**src/rtl/fetch_ctrl_pkg.sv**
```systemverilog
// Shared types and default constants for the instruction fetch sequencer.
//   fetch_state_t : BOOT (first cycle out of reset), RUN (streaming),
//                   FLUSH (one dead cycle after a redirect)
//   RESET_PC_DFLT : default program counter loaded at reset (word index)
//   PC_STEP_DFLT  : default sequential increment (imem is word-indexed)
package h2bp;

  typedef enum logic [1:0] {
    BOOT  = 2'd0,
    RUN   = 2'd1,
    FLUSH = 2'd2
  } fetch_state_t;

  localparam logic [31:0] RESET_PC_DFLT = 32'd0;
  localparam logic [31:0] PC_STEP_DFLT  = 32'd1;

endpackage

```
**src/rtl/fetch_ctrl_skid.sv**
```systemverilog
// One-entry skid buffer holding an instruction and its pc while decode stalls.
//   clk, rst     : clock, synchronous active-high reset (empties the entry)
//   load         : capture data_in/pc_in into the entry
//   clear        : empty the entry (wins over load)
//   data_in/pc_in: instruction word and pc to capture
//   full         : entry holds a valid instruction
//   data/pc      : held instruction word and pc
module fetch_skid
  import h2bp::*;
(
  input  logic        clk,
  input  logic        rst,
  input  logic        load,
  input  logic        clear,
  input  logic [31:0] data_in,
  input  logic [31:0] pc_in,
  output logic        full,
  output logic [31:0] data,
  output logic [31:0] pc
);

  always_ff @(posedge clk) begin
    if (rst) begin
      full <= 1'b0;
      data <= '0;
      pc   <= '0;
    end else if (clear) begin
      full <= 1'b0;
    end else if (load) begin
      full <= 1'b1;
      data <= data_in;
      pc   <= pc_in;
    end
  end

endmodule

```
**src/rtl/fetch_ctrl.sv**
```systemverilog
// Fetch sequencer: owns the pc, presents it to imem every cycle, flushes imem
// on redirects and hides imem's one-cycle read latency from decode with a
// one-entry skid buffer.
//   clk, rst      : clock, synchronous active-high reset
//   pc_o          : fetch address to imem
//   flush_o       : imem flush (rst | br_taken_i)
//   instr_i       : imem data for the address presented last cycle
//   br_taken_i    : redirect request from execute, target in br_target_i
//   id_stall_i    : decode cannot accept this cycle
//   if_valid_o    : if_instr_o/if_pc_o carry a real instruction
//   if_instr_o    : instruction to decode, if_pc_o its pc
//   fetch_cnt_o   : instructions accepted by decode
//   bubble_cnt_o  : cycles without a valid instruction outside reset
module fetch_ctrl
  import h2bp::*;
#(
  parameter logic [31:0] RESET_PC = RESET_PC_DFLT,
  parameter logic [31:0] PC_STEP  = PC_STEP_DFLT
) (
  input  logic        clk,
  input  logic        rst,
  output logic [31:0] pc_o,
  output logic        flush_o,
  input  logic [31:0] instr_i,
  input  logic        br_taken_i,
  input  logic [31:0] br_target_i,
  input  logic        id_stall_i,
  output logic        if_valid_o,
  output logic [31:0] if_instr_o,
  output logic [31:0] if_pc_o,
  output logic [31:0] fetch_cnt_o,
  output logic [31:0] bubble_cnt_o
);

  fetch_state_t state_q, state_d;
  logic [31:0]  pc_q, pc_d;
  logic [31:0]  inflight_pc_q;   // address imem is answering this cycle
  logic [31:0]  fetch_cnt_q, bubble_cnt_q;

  logic         skid_full, skid_load, skid_clear;
  logic [31:0]  skid_data, skid_pc;
  logic         accept;

  fetch_skid u_skid (
    .clk     (clk),
    .rst     (rst),
    .load    (skid_load),
    .clear   (skid_clear),
    .data_in (if_instr_o),
    .pc_in   (if_pc_o),
    .full    (skid_full),
    .data    (skid_data),
    .pc      (skid_pc)
  );

  assign pc_o         = pc_q;
  assign flush_o      = rst | br_taken_i;
  assign fetch_cnt_o  = fetch_cnt_q;
  assign bubble_cnt_o = bubble_cnt_q;

  // A held instruction takes precedence over the imem stream; the stream
  // behind it is re-fetched because pc_q stays put while stalled.
  assign if_instr_o = skid_full ? skid_data : instr_i;
  assign if_pc_o    = skid_full ? skid_pc   : inflight_pc_q;
  assign if_valid_o = (state_q == RUN) && !br_taken_i;

  assign accept     = if_valid_o && !id_stall_i;
  assign skid_load  = if_valid_o && id_stall_i && !skid_full && !br_taken_i;
  assign skid_clear = accept || br_taken_i;

  always_comb begin
    state_d = state_q;
    pc_d    = pc_q;
    if (br_taken_i) begin
      state_d = FLUSH;
      pc_d    = br_target_i;
    end else begin
      if (state_q != RUN) state_d = RUN;
      // Advance unless a valid instruction is being held back by decode.
      if (!if_valid_o || !id_stall_i) pc_d = pc_q + PC_STEP;
    end
  end

  always_ff @(posedge clk) begin
    if (rst) begin
      state_q       <= BOOT;
      pc_q          <= RESET_PC;
      inflight_pc_q <= '0;
      fetch_cnt_q   <= '0;
      bubble_cnt_q  <= '0;
    end else begin
      state_q       <= state_d;
      pc_q          <= pc_d;
      inflight_pc_q <= pc_q;
      if (accept)      fetch_cnt_q  <= fetch_cnt_q + 32'd1;
      if (!if_valid_o) bubble_cnt_q <= bubble_cnt_q + 32'd1;
    end
  end

endmodule

```
**config.mk**
```make
export PLATFORM = ihp-sg13g2
export DESIGN_NAME = fetch_ctrl
export DESIGN_NICKNAME = d
export VERILOG_FILES = /design/src/rtl/fetch_ctrl_pkg.sv /design/src/rtl/fetch_ctrl_skid.sv /design/src/rtl/fetch_ctrl.sv
export SDC_FILE = /design/constraint.sdc
export NUM_CORES = 1
export LEC_CHECK = 0
export BUFFER_PORTS_ARGS = -buffer_cell sg13g2_buf_2
export CAP_MARGIN = 5
export CORE_UTILIZATION = 35
export CTS_CLUSTER_DIAMETER = 120
export CTS_CLUSTER_SIZE = 4
export DETAILED_ROUTE_END_ITERATION = 10
export SYNTH_ARGS = -nofsm -noshare
export SYNTH_HDL_FRONTEND = slang
export SYNTH_SLANG_ARGS = --single-unit
```
**constraint.sdc**
```tcl
create_clock -name clk -period 4 [get_ports clk]
set_input_delay 0.8 -clock clk [delete_from_list [all_inputs] [get_ports clk]]
set_output_delay 0.8 -clock clk [all_outputs]
set_load 0.05 [all_outputs]
```
# Word-level counts from Yosys, hierarchy flattened
# Cells that the tools add are included.
[totals]
register_bits = 195
output_inout_bits = 162
elab_cells = 38
[classes]
add_sub_neg = 3
n_eq_ne = 2
mux = 6
bitwise = 2
reduce_logical = 16
[ops]
columns = ["op", "count"]
rows = [
  ["$mux W32", 4],
  ["$add A32 B1 Y32 const B", 3],
  ["$logic_and A1 B1 Y1", 5],
  ["$logic_not A1 Y1", 4],
  ["$mux W2", 2],
  ["$reduce_bool A2 Y1", 2],
  ["$reduce_or A2 Y1", 2],
  ["$eq A2 B1 Y1 const B", 1],
  ["$logic_or A1 B1 Y1", 2],
  ["$ne A2 B1 Y1 const B", 1],
  ["$reduce_and A2 Y1", 1],
  ["$not A1 Y1", 1],
  ["$or A1 B1 Y1", 1],
]

# Longest topological paths before layout
# Gate-level depths: netlist of run 1.
[logic_depth]
ltp_word = 6
depth_mapped = 8
ltp_nobuf = 5

# Hierarchy
# A second synthesis of run 1 with hierarchy kept.
[hier_totals]
cells_unflattened = 1068
area_unflattened_um2 = 19518.7
[modules_own_cells]
columns = ["mod", "n_inst", "cells_each", "area_each_um2", "seq_area_each_um2"]
rows = [
  ["fetch_ctrl", 1, 785, 13505.8, 6368.5],
  ["fetch_skid", 1, 283, 6012.9, 3184.3],
]

# Worst setup path before layout of run 1
# No wires, ideal clock.
[synth_path]
kind = "input to output"
start = "input br_taken_i"
end = "output flush_o"
t_arrival_ns = 1.361
setup_slack_ns = 1.839
cell_stages = 4
n_path_buf = 2
cell_sequence = "buf_4 -> nor2_1 -> inv_1 -> buf_1"
[synth_via]
elab_chain_len = 1
[synth_rtl]
columns = ["item", "line", "source"]
rows = [
  ["start: declaration", "fetch_ctrl.sv:25", "input logic br_taken_i,"],
  ["$or A1 B1 Y1", "fetch_ctrl.sv:57", "assign flush_o = rst | br_taken_i;"],
  ["end: declaration", "fetch_ctrl.sv:23", "output logic flush_o,"],
]
# Every way passes these cells.

# Final worst setup path of run 1
[layout_path]
start = "register u_skid.full"
end = "output if_pc_o[0]"
[layout_via]
elab_chain_len = 1
[layout_rtl]
columns = ["item", "line", "source"]
rows = [
  ["start: declaration", "fetch_ctrl_skid.sv:17", "output logic full,"],
  ["start signal: assignment", "fetch_ctrl_skid.sv:24", "full <= 1'b0;"],
  ["start signal: assignment", "fetch_ctrl_skid.sv:28", "full <= 1'b0;"],
  ["start signal: assignment", "fetch_ctrl_skid.sv:30", "full <= 1'b1;"],
  ["$mux W32", "fetch_ctrl.sv:64", "assign if_pc_o = skid_full ? skid_pc : inflight_pc_q;"],
  ["end: declaration", "fetch_ctrl.sv:30", "output logic [31:0] if_pc_o,"],
]
# Every way passes these cells.

==> results.sh, run 1 <==
export IMPL_status="finished with violations"
export IMPL_violations="max-fanout violations"
export IMPL_holdWs_ns=0.2922
export IMPL_via_count=8289
export IMPL_reg2reg_setup_slack_ns=2.01
export IMPL_place_gp_congestion=0.5365
export IMPL_cpLargestDelayFamily="buffers and inverters"
export IMPL_drive_gt1_share_pct=18.86
export IMPL_finalHoldViolCount=0
export IMPL_portBuffers=229
export IMPL_n_tap_cell=0
export IMPL_wirelength_mm=40.02
export IMPL_finalSetupViolations=0
export IMPL_grt_pass1_wl_mm=60.75
export IMPL_synth_top_area_share_pct=53.03
export IMPL_power_leakage_nw=1832
export IMPL_p_seq_share_pct=56.5
export IMPL_layout_nets=1578
export IMPL_grt_pass1_vias=8726
export IMPL_ys_top_cells_by_area="dfrbpq_1 (53%), mux2_1 (7.7%), nand2_1 (7.3%)"
export IMPL_start_kind="register"
export IMPL_hold_class="register to register"
export IMPL_drv_fanout=1
export IMPL_yosysTopAreaCell="dfrbpq_1"
export IMPL_fmax_mhz=390.6
export IMPL_tns_ns=0
export IMPL_first_pass_iters=4
export IMPL_antenna_found_initial=0
export IMPL_crit_required_ns=3.20
export IMPL_cpMostUsedCell="buf_1"
export IMPL_tritoncts="built"
export IMPL_cts_resized=0
export IMPL_worst_ir_drop_vdd_uv=3512
export IMPL_crit_path_end_kind="primary output"
export IMPL_start_util_pct=35.65
export IMPL_synth_most_common_cell="dfrbpq_1"
export IMPL_powerDensity_nw_per_um2=210.7
export IMPL_cts_path_max_buffers=3
export IMPL_wl_per_cell_um=26.48
export IMPL_place_inst=1459
export IMPL_post_route_util_pct=45.26
export IMPL_ios=230
export IMPL_finalCritPeriodShare_pct=64.00
export IMPL_layout_setup_ws_ns=1.440
export IMPL_path_cells="buf_1 > buf_1 > buf_1 > mux2_1 > buf_2"
export IMPL_p_sw_share_pct=17.45
export IMPL_drv_slew=0
export IMPL_track_usage_pct=7.567
export IMPL_path_max_fanout=8
export IMPL_avgViaCountPerCell=5.486
export IMPL_clk_pin_slew_ns=0.03
export IMPL_post_cts_setup_buffers=0
export IMPL_crit_buf_inv=4
export IMPL_synth_ff_type="dfrbpq_1"
export IMPL_power_frac_clock_pct=37.3
export IMPL_intPower_mw=3.976
export IMPL_dp_hpwl_mm=31.98
export IMPL_post_place_ws_ns=1.435
export IMPL_drtAntennaViolNets=0
export IMPL_cp_slowest_stage_delay_ns=0.27
export IMPL_yosysUniqueCellTypes=33
export IMPL_die_y_um=261.9
export IMPL_synth_common_cells="dfrbpq_1 (195), nand2_1 (182), a21oi_1 (103)"
export IMPL_synth_area_per_cell_sq_um=17.29
export IMPL_ctsHtreeMaxLevel=5
export IMPL_drtIter0Drc=393
export IMPL_clkLatencyLatePin_ns=0.37
export IMPL_grt_max_degree=17
export IMPL_p_comb_share_pct=6.2
export IMPL_p_sw_mw=0.8410
export IMPL_synthToLayoutAreaGrowth_pct=26.94
export IMPL_cts_hold_buf=0
export IMPL_final_area_sq_um=22870
export IMPL_row_count=59
export IMPL_placed_cell_area_sq_um=21350
export IMPL_yosys_warnings=1
export IMPL_ys_ff_latch=195
export IMPL_root_buffer="buf_8"
export IMPL_synth_seq_area_share_pct=53.03
export IMPL_overflow=0
export IMPL_worstPathArrival_ns=1.76
export IMPL_syn_area_sq_um=18020
export IMPL_final_min_clock_period_ns=2.560
export IMPL_slew_headroom_pct=78.41
export IMPL_worst_path_max_delay_cell="buf_1"
export IMPL_crit_type="register to primary output"
export IMPL_cts_buffers=49
export IMPL_finalNonFillerCells=1511
export IMPL_core_area_sq_um=50530
export IMPL_dieArea_sq_um=68580
export IMPL_p_total_mw=4.818
export IMPL_clock_skew_ns=0.007752
export IMPL_worstMarginPinSlew_ns=0.5414
export IMPL_drc_errors=0
export IMPL_die_w_um=261.9
export IMPL_drv_cap=0
export IMPL_clkSinkCount=195
export IMPL_synthCells=1042
export IMPL_rsz0062_at_grt="false"
export IMPL_num_antenna_cells=0
power by group through the flow:
stage,clock (mW),sequential [mW],combinational (mW)
6_report,1.80,2.72,0.296
5_1_grt,1.92,2.73,0.322
4_1_cts,1.83,2.72,0.298
3_5_place_dp,0,2.75,0.297
3_3_place_gp,0,2.75,0.296
2_1_floorplan,0,2.77,0.169
sequential cells by signal, indices dropped and copies added (netlist names):
name,cells
bubble_cnt_o,32
fetch_cnt_o,32
inflight_pc_q,32
pc_o,32
state_q,2
u_skid.data,32
u_skid.full,1
u_skid.pc,32
cell type report:
class	count	area, sq um
Inverter	24	130.6
Clock inverter	3	16.33
Clock buffer	49	1504
Multi-Input combinational cell	741	7628
Timing Repair Buffer	304	2622
Fill cell	3069	27660
Tie cell	195	1415
Sequential cell	195	9553
layer usage:
| layer | track usage, % | vias up | routed length [um] | share of wire, % |
|---|---|---|---|---|
| Metal1 | - | 4428 | - | - |
| Metal5 | 0 | - | 0 | 0 |
| Metal4 | 0.06909 | 0 | 884 | 2.2 |
| Metal3 | 12.80 | 141 | 18840 | 47 |
| Metal2 | 17.87 | 3720 | 20290 | 51 |
logic make-up (layout without fill, tap and decap cells):
| group | Yosys count | after routing | synth area share, % |
|---|---|---|---|
| simple gates | 457 | 457 | 22.35 |
| other cells | 1 | 195 | 0.04029 |
| xor+xnor | 55 | 55 | 4.432 |
| mux | 76 | 76 | 7.654 |
| buf+inv | 105 | 380 | 4.593 |
| compound gates | 153 | 153 | 7.905 |
| flops | 195 | 195 | 53.03 |
worst register-to-register path, stage delays in order (launching register included):
cell      delay [ns]
dfrbpq_1        0.26
buf_1           0.26
buf_1           0.25
nand2b_1        0.20
buf_1           0.20
buf_1           0.18
buf_1           0.17
buf_1           0.19
nand2_1         0.09
a21oi_1         0.08
cell usage in the layout, fill, tap and decap left out, types with 38 or more instances in the layout:
cell type	n
buf_2	229
dfrbpq_1	195
tiehi	195
nand2_1	182
a21oi_1	103
mux2_1	76
buf_1	75
nor2_1	67
o21ai_1	39
nor2b_1	38
final timing paths:
check                                       from               to  cells after the start
worst max-delay path                 u_skid.full       if_pc_o[0]                      5
worst min-delay path            inflight_pc_q[0]     u_skid.pc[0]                      2
worst max register to register       u_skid.full  u_skid.data[26]                      9
worst min register to register  inflight_pc_q[0]     u_skid.pc[0]                      2
No activity file was read; power rests on OpenSTA's default activity.
==> run 2, diff against run 1 <==
Clock period 4 ns to 2.4 ns, I/O delays scaled along.
==> results.sh, run 2 (same netlist as run 1, synthesis figures left out) <==
export IMPL_crit_required_ns=1.92
export IMPL_finalNonFillerCells=1526
export IMPL_dp_hpwl_mm=32.08
export IMPL_grt_max_degree=17
export IMPL_finalCritPeriodShare_pct=82.65
export IMPL_slew_headroom_pct=82.82
export IMPL_overflow=0
export IMPL_place_gp_congestion=0.5397
export IMPL_drive_gt1_share_pct=19.07
export IMPL_finalHoldViolCount=0
export IMPL_layout_commonest_cell="buf_2"
export IMPL_reg2reg_setup_slack_ns=0.69
export IMPL_start_util_pct=35.65
export IMPL_core_area_sq_um=50530
export IMPL_layout_setup_ws_ns=0.4163
export IMPL_min_path_cells=3
export IMPL_first_pass_iters=5
export IMPL_cts_path_max_buffers=3
export IMPL_rsz0062_at_grt="false"
export IMPL_crit_type="register to primary output"
export IMPL_crit_path_end_kind="primary output"
export IMPL_drc_errors=0
export IMPL_grt_pass1_wl_mm=60.39
export IMPL_clkSinkCount=195
export IMPL_p_total_mw=8.024
export IMPL_status="finished with violations"
export IMPL_worst_ir_drop_vdd_uv=6053
export IMPL_row_count=59
export IMPL_tritoncts="built"
export IMPL_avgViaCountPerCell=5.456
export IMPL_power_leakage_nw=1826
export IMPL_fmax_mhz=504.1
export IMPL_powerDensity_nw_per_um2=349.1
export IMPL_antenna_found_initial=0
export IMPL_portBuffers=229
export IMPL_drtAntennaViolNets=0
export IMPL_worstPathArrival_ns=1.50
export IMPL_drv_cap=0
export IMPL_final_fill_count=3052
export IMPL_drv_slew=0
export IMPL_grt_pass1_vias=8726
export IMPL_path_max_fanout=8
export IMPL_num_antenna_cells=0
export IMPL_worst_r2r_path_depth=6
export IMPL_die_w_um=261.9
export IMPL_n_tap_cell=0
export IMPL_die_y_um=261.9
export IMPL_multi_input_area_sq_um=7628
export IMPL_holdWs_ns=0.2722
export IMPL_final_min_clock_period_ns=1.984
export IMPL_hold_class="input pin to register"
export IMPL_root_buffer="buf_8"
export IMPL_dieArea_sq_um=68580
export IMPL_layout_nets=1593
export IMPL_cts_buffers=49
export IMPL_violations="max-fanout violations"
export IMPL_place_inst=1474
export IMPL_wirelength_mm=39.91
export IMPL_track_usage_pct=7.519
export IMPL_tns_ns=0
export IMPL_clk_pin_slew_ns=0.03
export IMPL_cts_resized=0
export IMPL_final_cell_mix="buf_2 (235), dfrbpq_1 (195), tiehi (195), nand2_1 (182), a21oi_1 (103)"
export IMPL_clkLatencyLatePin_ns=0.37
export IMPL_via_count=8326
export IMPL_ctsHtreeMaxLevel=5
export IMPL_post_place_ws_ns=0.3766
export IMPL_ios=230
export IMPL_regArea_sq_um=9553
export IMPL_drtIter0Drc=414
export IMPL_synthToLayoutAreaGrowth_pct=27.61
export IMPL_start_kind="register"
export IMPL_clock_skew_ns=0.008787
export IMPL_cts_hold_buf=0
export IMPL_wl_per_cell_um=26.15
export IMPL_post_cts_setup_buffers=0
export IMPL_finalSetupViolations=0
export IMPL_drv_fanout=1
export IMPL_worstMarginPinSlew_ns=0.4308
-- run 2: cell count changes in the layout (fill, tap and decap cells not counted) --
cell / before / now
buf_1: 75 / 84
buf_2: 229 / 235
-- run 2: worst max-delay path, stage by stage, from the launching register on --
cell      delay (ns)
dfrbpq_1        0.29
buf_1           0.22
buf_1           0.26
mux2_1          0.22
buf_2           0.14
-- run 2: final timing paths --
| kind | to | from |
|---|---|---|
| min | pc_o[24] | br_target_i[24] |
| max reg2reg | fetch_cnt_o[29] | state_q[1] |
| min reg2reg | u_skid.pc[24] | inflight_pc_q[24] |
| max | if_instr_o[20] | u_skid.full |
-- run 2: power breakdown --
part	switching, mW	internal, mW	total, mW
sequential	0.0541	4.49	4.54
combinational	0.335	0.160	0.496
clock	1.01	1.98	2.99
total	1.39	6.63	8.02
-- run 2: metal layers --
layer	global-route usage (%)	wire length, um
Metal2	17.80	20530
Metal3	12.74	18680
Metal4	0	679
Metal5	0	26
-- run 2: layout make-up --
| cell class | instances | area share [%] |
|---|---|---|
| flip-flops and latches | 195 | 41.55 |
| multi-input cells | 741 | 33.18 |
| repair buffers | 319 | 11.93 |
| clock buffers | 49 | 6.543 |
| tie cells | 195 | 6.156 |
| inverters | 24 | 0.5683 |
| clock inverters | 3 | 0.07103 |
-- run 2: stage by stage --
stage	utilization, %	instance area (sq um)
3_5_place_dp	42.49	21470
6_report	45.50	22990
5_1_grt	45.50	22990
2_1_floorplan	-	19420
3_3_place_gp	42.49	21470
4_1_cts	45.50	22990
==> run 3, diff against run 2 <==
Clock period 2.4 ns to 1.7 ns, I/O delays scaled along.
==> results.sh, run 3 (same netlist as run 1, synthesis figures left out) <==
export IMPL_crit_required_ns=1.36
export IMPL_crit_type="register to primary output"
export IMPL_root_buffer="buf_8"
export IMPL_ios=230
export IMPL_drv_fanout=1
export IMPL_cts_buffers=49
export IMPL_grt_pass1_wl_mm=62.12
export IMPL_cpMostUsedCell="buf_2"
export IMPL_via_count=8397
export IMPL_layout_nets=1620
export IMPL_powerDensity_nw_per_um2=488.5
export IMPL_drtAntennaViolNets=0
export IMPL_grt_max_degree=17
export IMPL_wirelength_mm=40.70
export IMPL_tritoncts="built"
export IMPL_drv_cap=0
export IMPL_drtIter0Drc=355
export IMPL_die_y_um=261.9
export IMPL_final_min_clock_period_ns=1.599
export IMPL_core_area_sq_um=50530
export IMPL_reg2reg_setup_slack_ns=0.20
export IMPL_row_count=59
export IMPL_drv_slew=0
export IMPL_first_pass_iters=4
export IMPL_avgViaCountPerCell=5.407
export IMPL_worstMarginPinSlew_ns=0.4599
export IMPL_drive_gt1_share_pct=19.77
export IMPL_start_util_pct=35.65
export IMPL_n_tap_cell=0
export IMPL_fmax_mhz=625.4
export IMPL_antenna_found_initial=0
export IMPL_drc_errors=0
export IMPL_finalHoldViolCount=0
export IMPL_clkSinkCount=195
export IMPL_grt_pass1_vias=8870
export IMPL_overflow=0
export IMPL_tns_ns=0
export IMPL_layout_commonest_cell="buf_2"
export IMPL_hold_class="input pin to register"
export IMPL_clock_skew_ns=0.02307
export IMPL_dp_hpwl_mm=32.41
export IMPL_num_antenna_cells=0
export IMPL_die_w_um=261.9
export IMPL_layout_setup_ws_ns=0.1010
export IMPL_rsz0062_at_grt="false"
export IMPL_dieArea_sq_um=68580
export IMPL_synthToLayoutAreaGrowth_pct=29.40
export IMPL_track_usage_pct=7.752
export IMPL_cts_hold_buf=0
export IMPL_start_kind="register"
export IMPL_finalSetupViolations=0
export IMPL_ctsHtreeMaxLevel=5
export IMPL_status="finished with violations"
export IMPL_path_max_fanout=8
export IMPL_clk_pin_slew_ns=0.03
export IMPL_worst_path_max_delay_cell="dfrbpq_2"
export IMPL_cpLargestDelayFamily="buffers and inverters"
export IMPL_finalCritPeriodShare_pct=94.06
export IMPL_crit_path_end_kind="primary output"
export IMPL_final_cell_mix="buf_2 (242), tiehi (195), dfrbpq_1 (194), nand2_1 (182), a21oi_1 (103)"
export IMPL_clkLatencyLatePin_ns=0.39
export IMPL_post_place_ws_ns=0.07517
export IMPL_slew_headroom_pct=81.66
export IMPL_portBuffers=229
export IMPL_wl_per_cell_um=26.21
export IMPL_worst_ir_drop_vdd_uv=8290
export IMPL_place_gp_congestion=0.5343
export IMPL_cp_slowest_stage_delay_ns=0.22
export IMPL_crit_buf_inv=4
export IMPL_worstPathArrival_ns=1.26
export IMPL_path_cells="buf_8 > buf_2 > buf_2 > mux2_1 > buf_2"
export IMPL_power_leakage_nw=1813
export IMPL_violations="max-fanout violations"
export IMPL_cts_path_max_buffers=3
[run 3: worst register-to-register path, stage delays in order (launching register included)]
cell,delay [ns]
dfrbpq_1,0.18
buf_1,0.16
and4_1,0.25
nand3_1,0.20
nor4_1,0.25
mux2_1,0.21
nor3_1,0.11
[run 3: layer usage]
metal,vias to the layer above,wire length (um),track usage [%]
Metal5,-,0,0
Metal4,0,422,0
Metal3,98,18710,12.94
Metal2,3777,21570,18.60
Metal1,4522,-,-
[run 3: per-stage QoR]
stage	power [mW]	hold slack (ns)	instances	instance area (sq um)	utilization, %
3_5_place_dp	7.179	0.2812	1497	21740	43.02
4_1_cts	11.48	0.09837	1551	23300	46.10
5_1_grt	11.75	0.05385	1553	23310	46.14
6_report	11.39	0.1246	1553	23310	46.14
2_1_floorplan	6.914	0.2728	1236	19420	-
3_3_place_gp	7.174	0.2764	1494	21720	42.98
[run 3: what timing repair did]
item | in CTS | in global routing
endpoints found under the setup margin | 48 | 2
resized for setup | 3 | 1
pin swaps | 0 | 1
setup buffers | 2 | 2
[run 3: power by group]
group	switching, mW	internal (mW)
sequential	0.0604	6.33
clock	1.46	2.80
combinational	0.496	0.237
[run 3: worst paths after layout]
path                                   startpoint        endpoint  cells past startpoint
worst max-delay path                  u_skid.full  if_instr_o[15]                      5
worst max register to register            pc_o[4]        pc_o[19]                      6
worst min register to register  inflight_pc_q[23]   u_skid.pc[23]                      2
worst min-delay path              br_target_i[26]        pc_o[26]                      3
[run 3: cell type report]
type                    count  area, sq um
repair buffers            346         3063
flip-flops and latches    195         9555
inverters                  24        130.6
tie cells                 195         1415
clock inverters             3        16.33
fillers                  3049        27220
multi-input cells         741         7628
clock buffers              49         1504
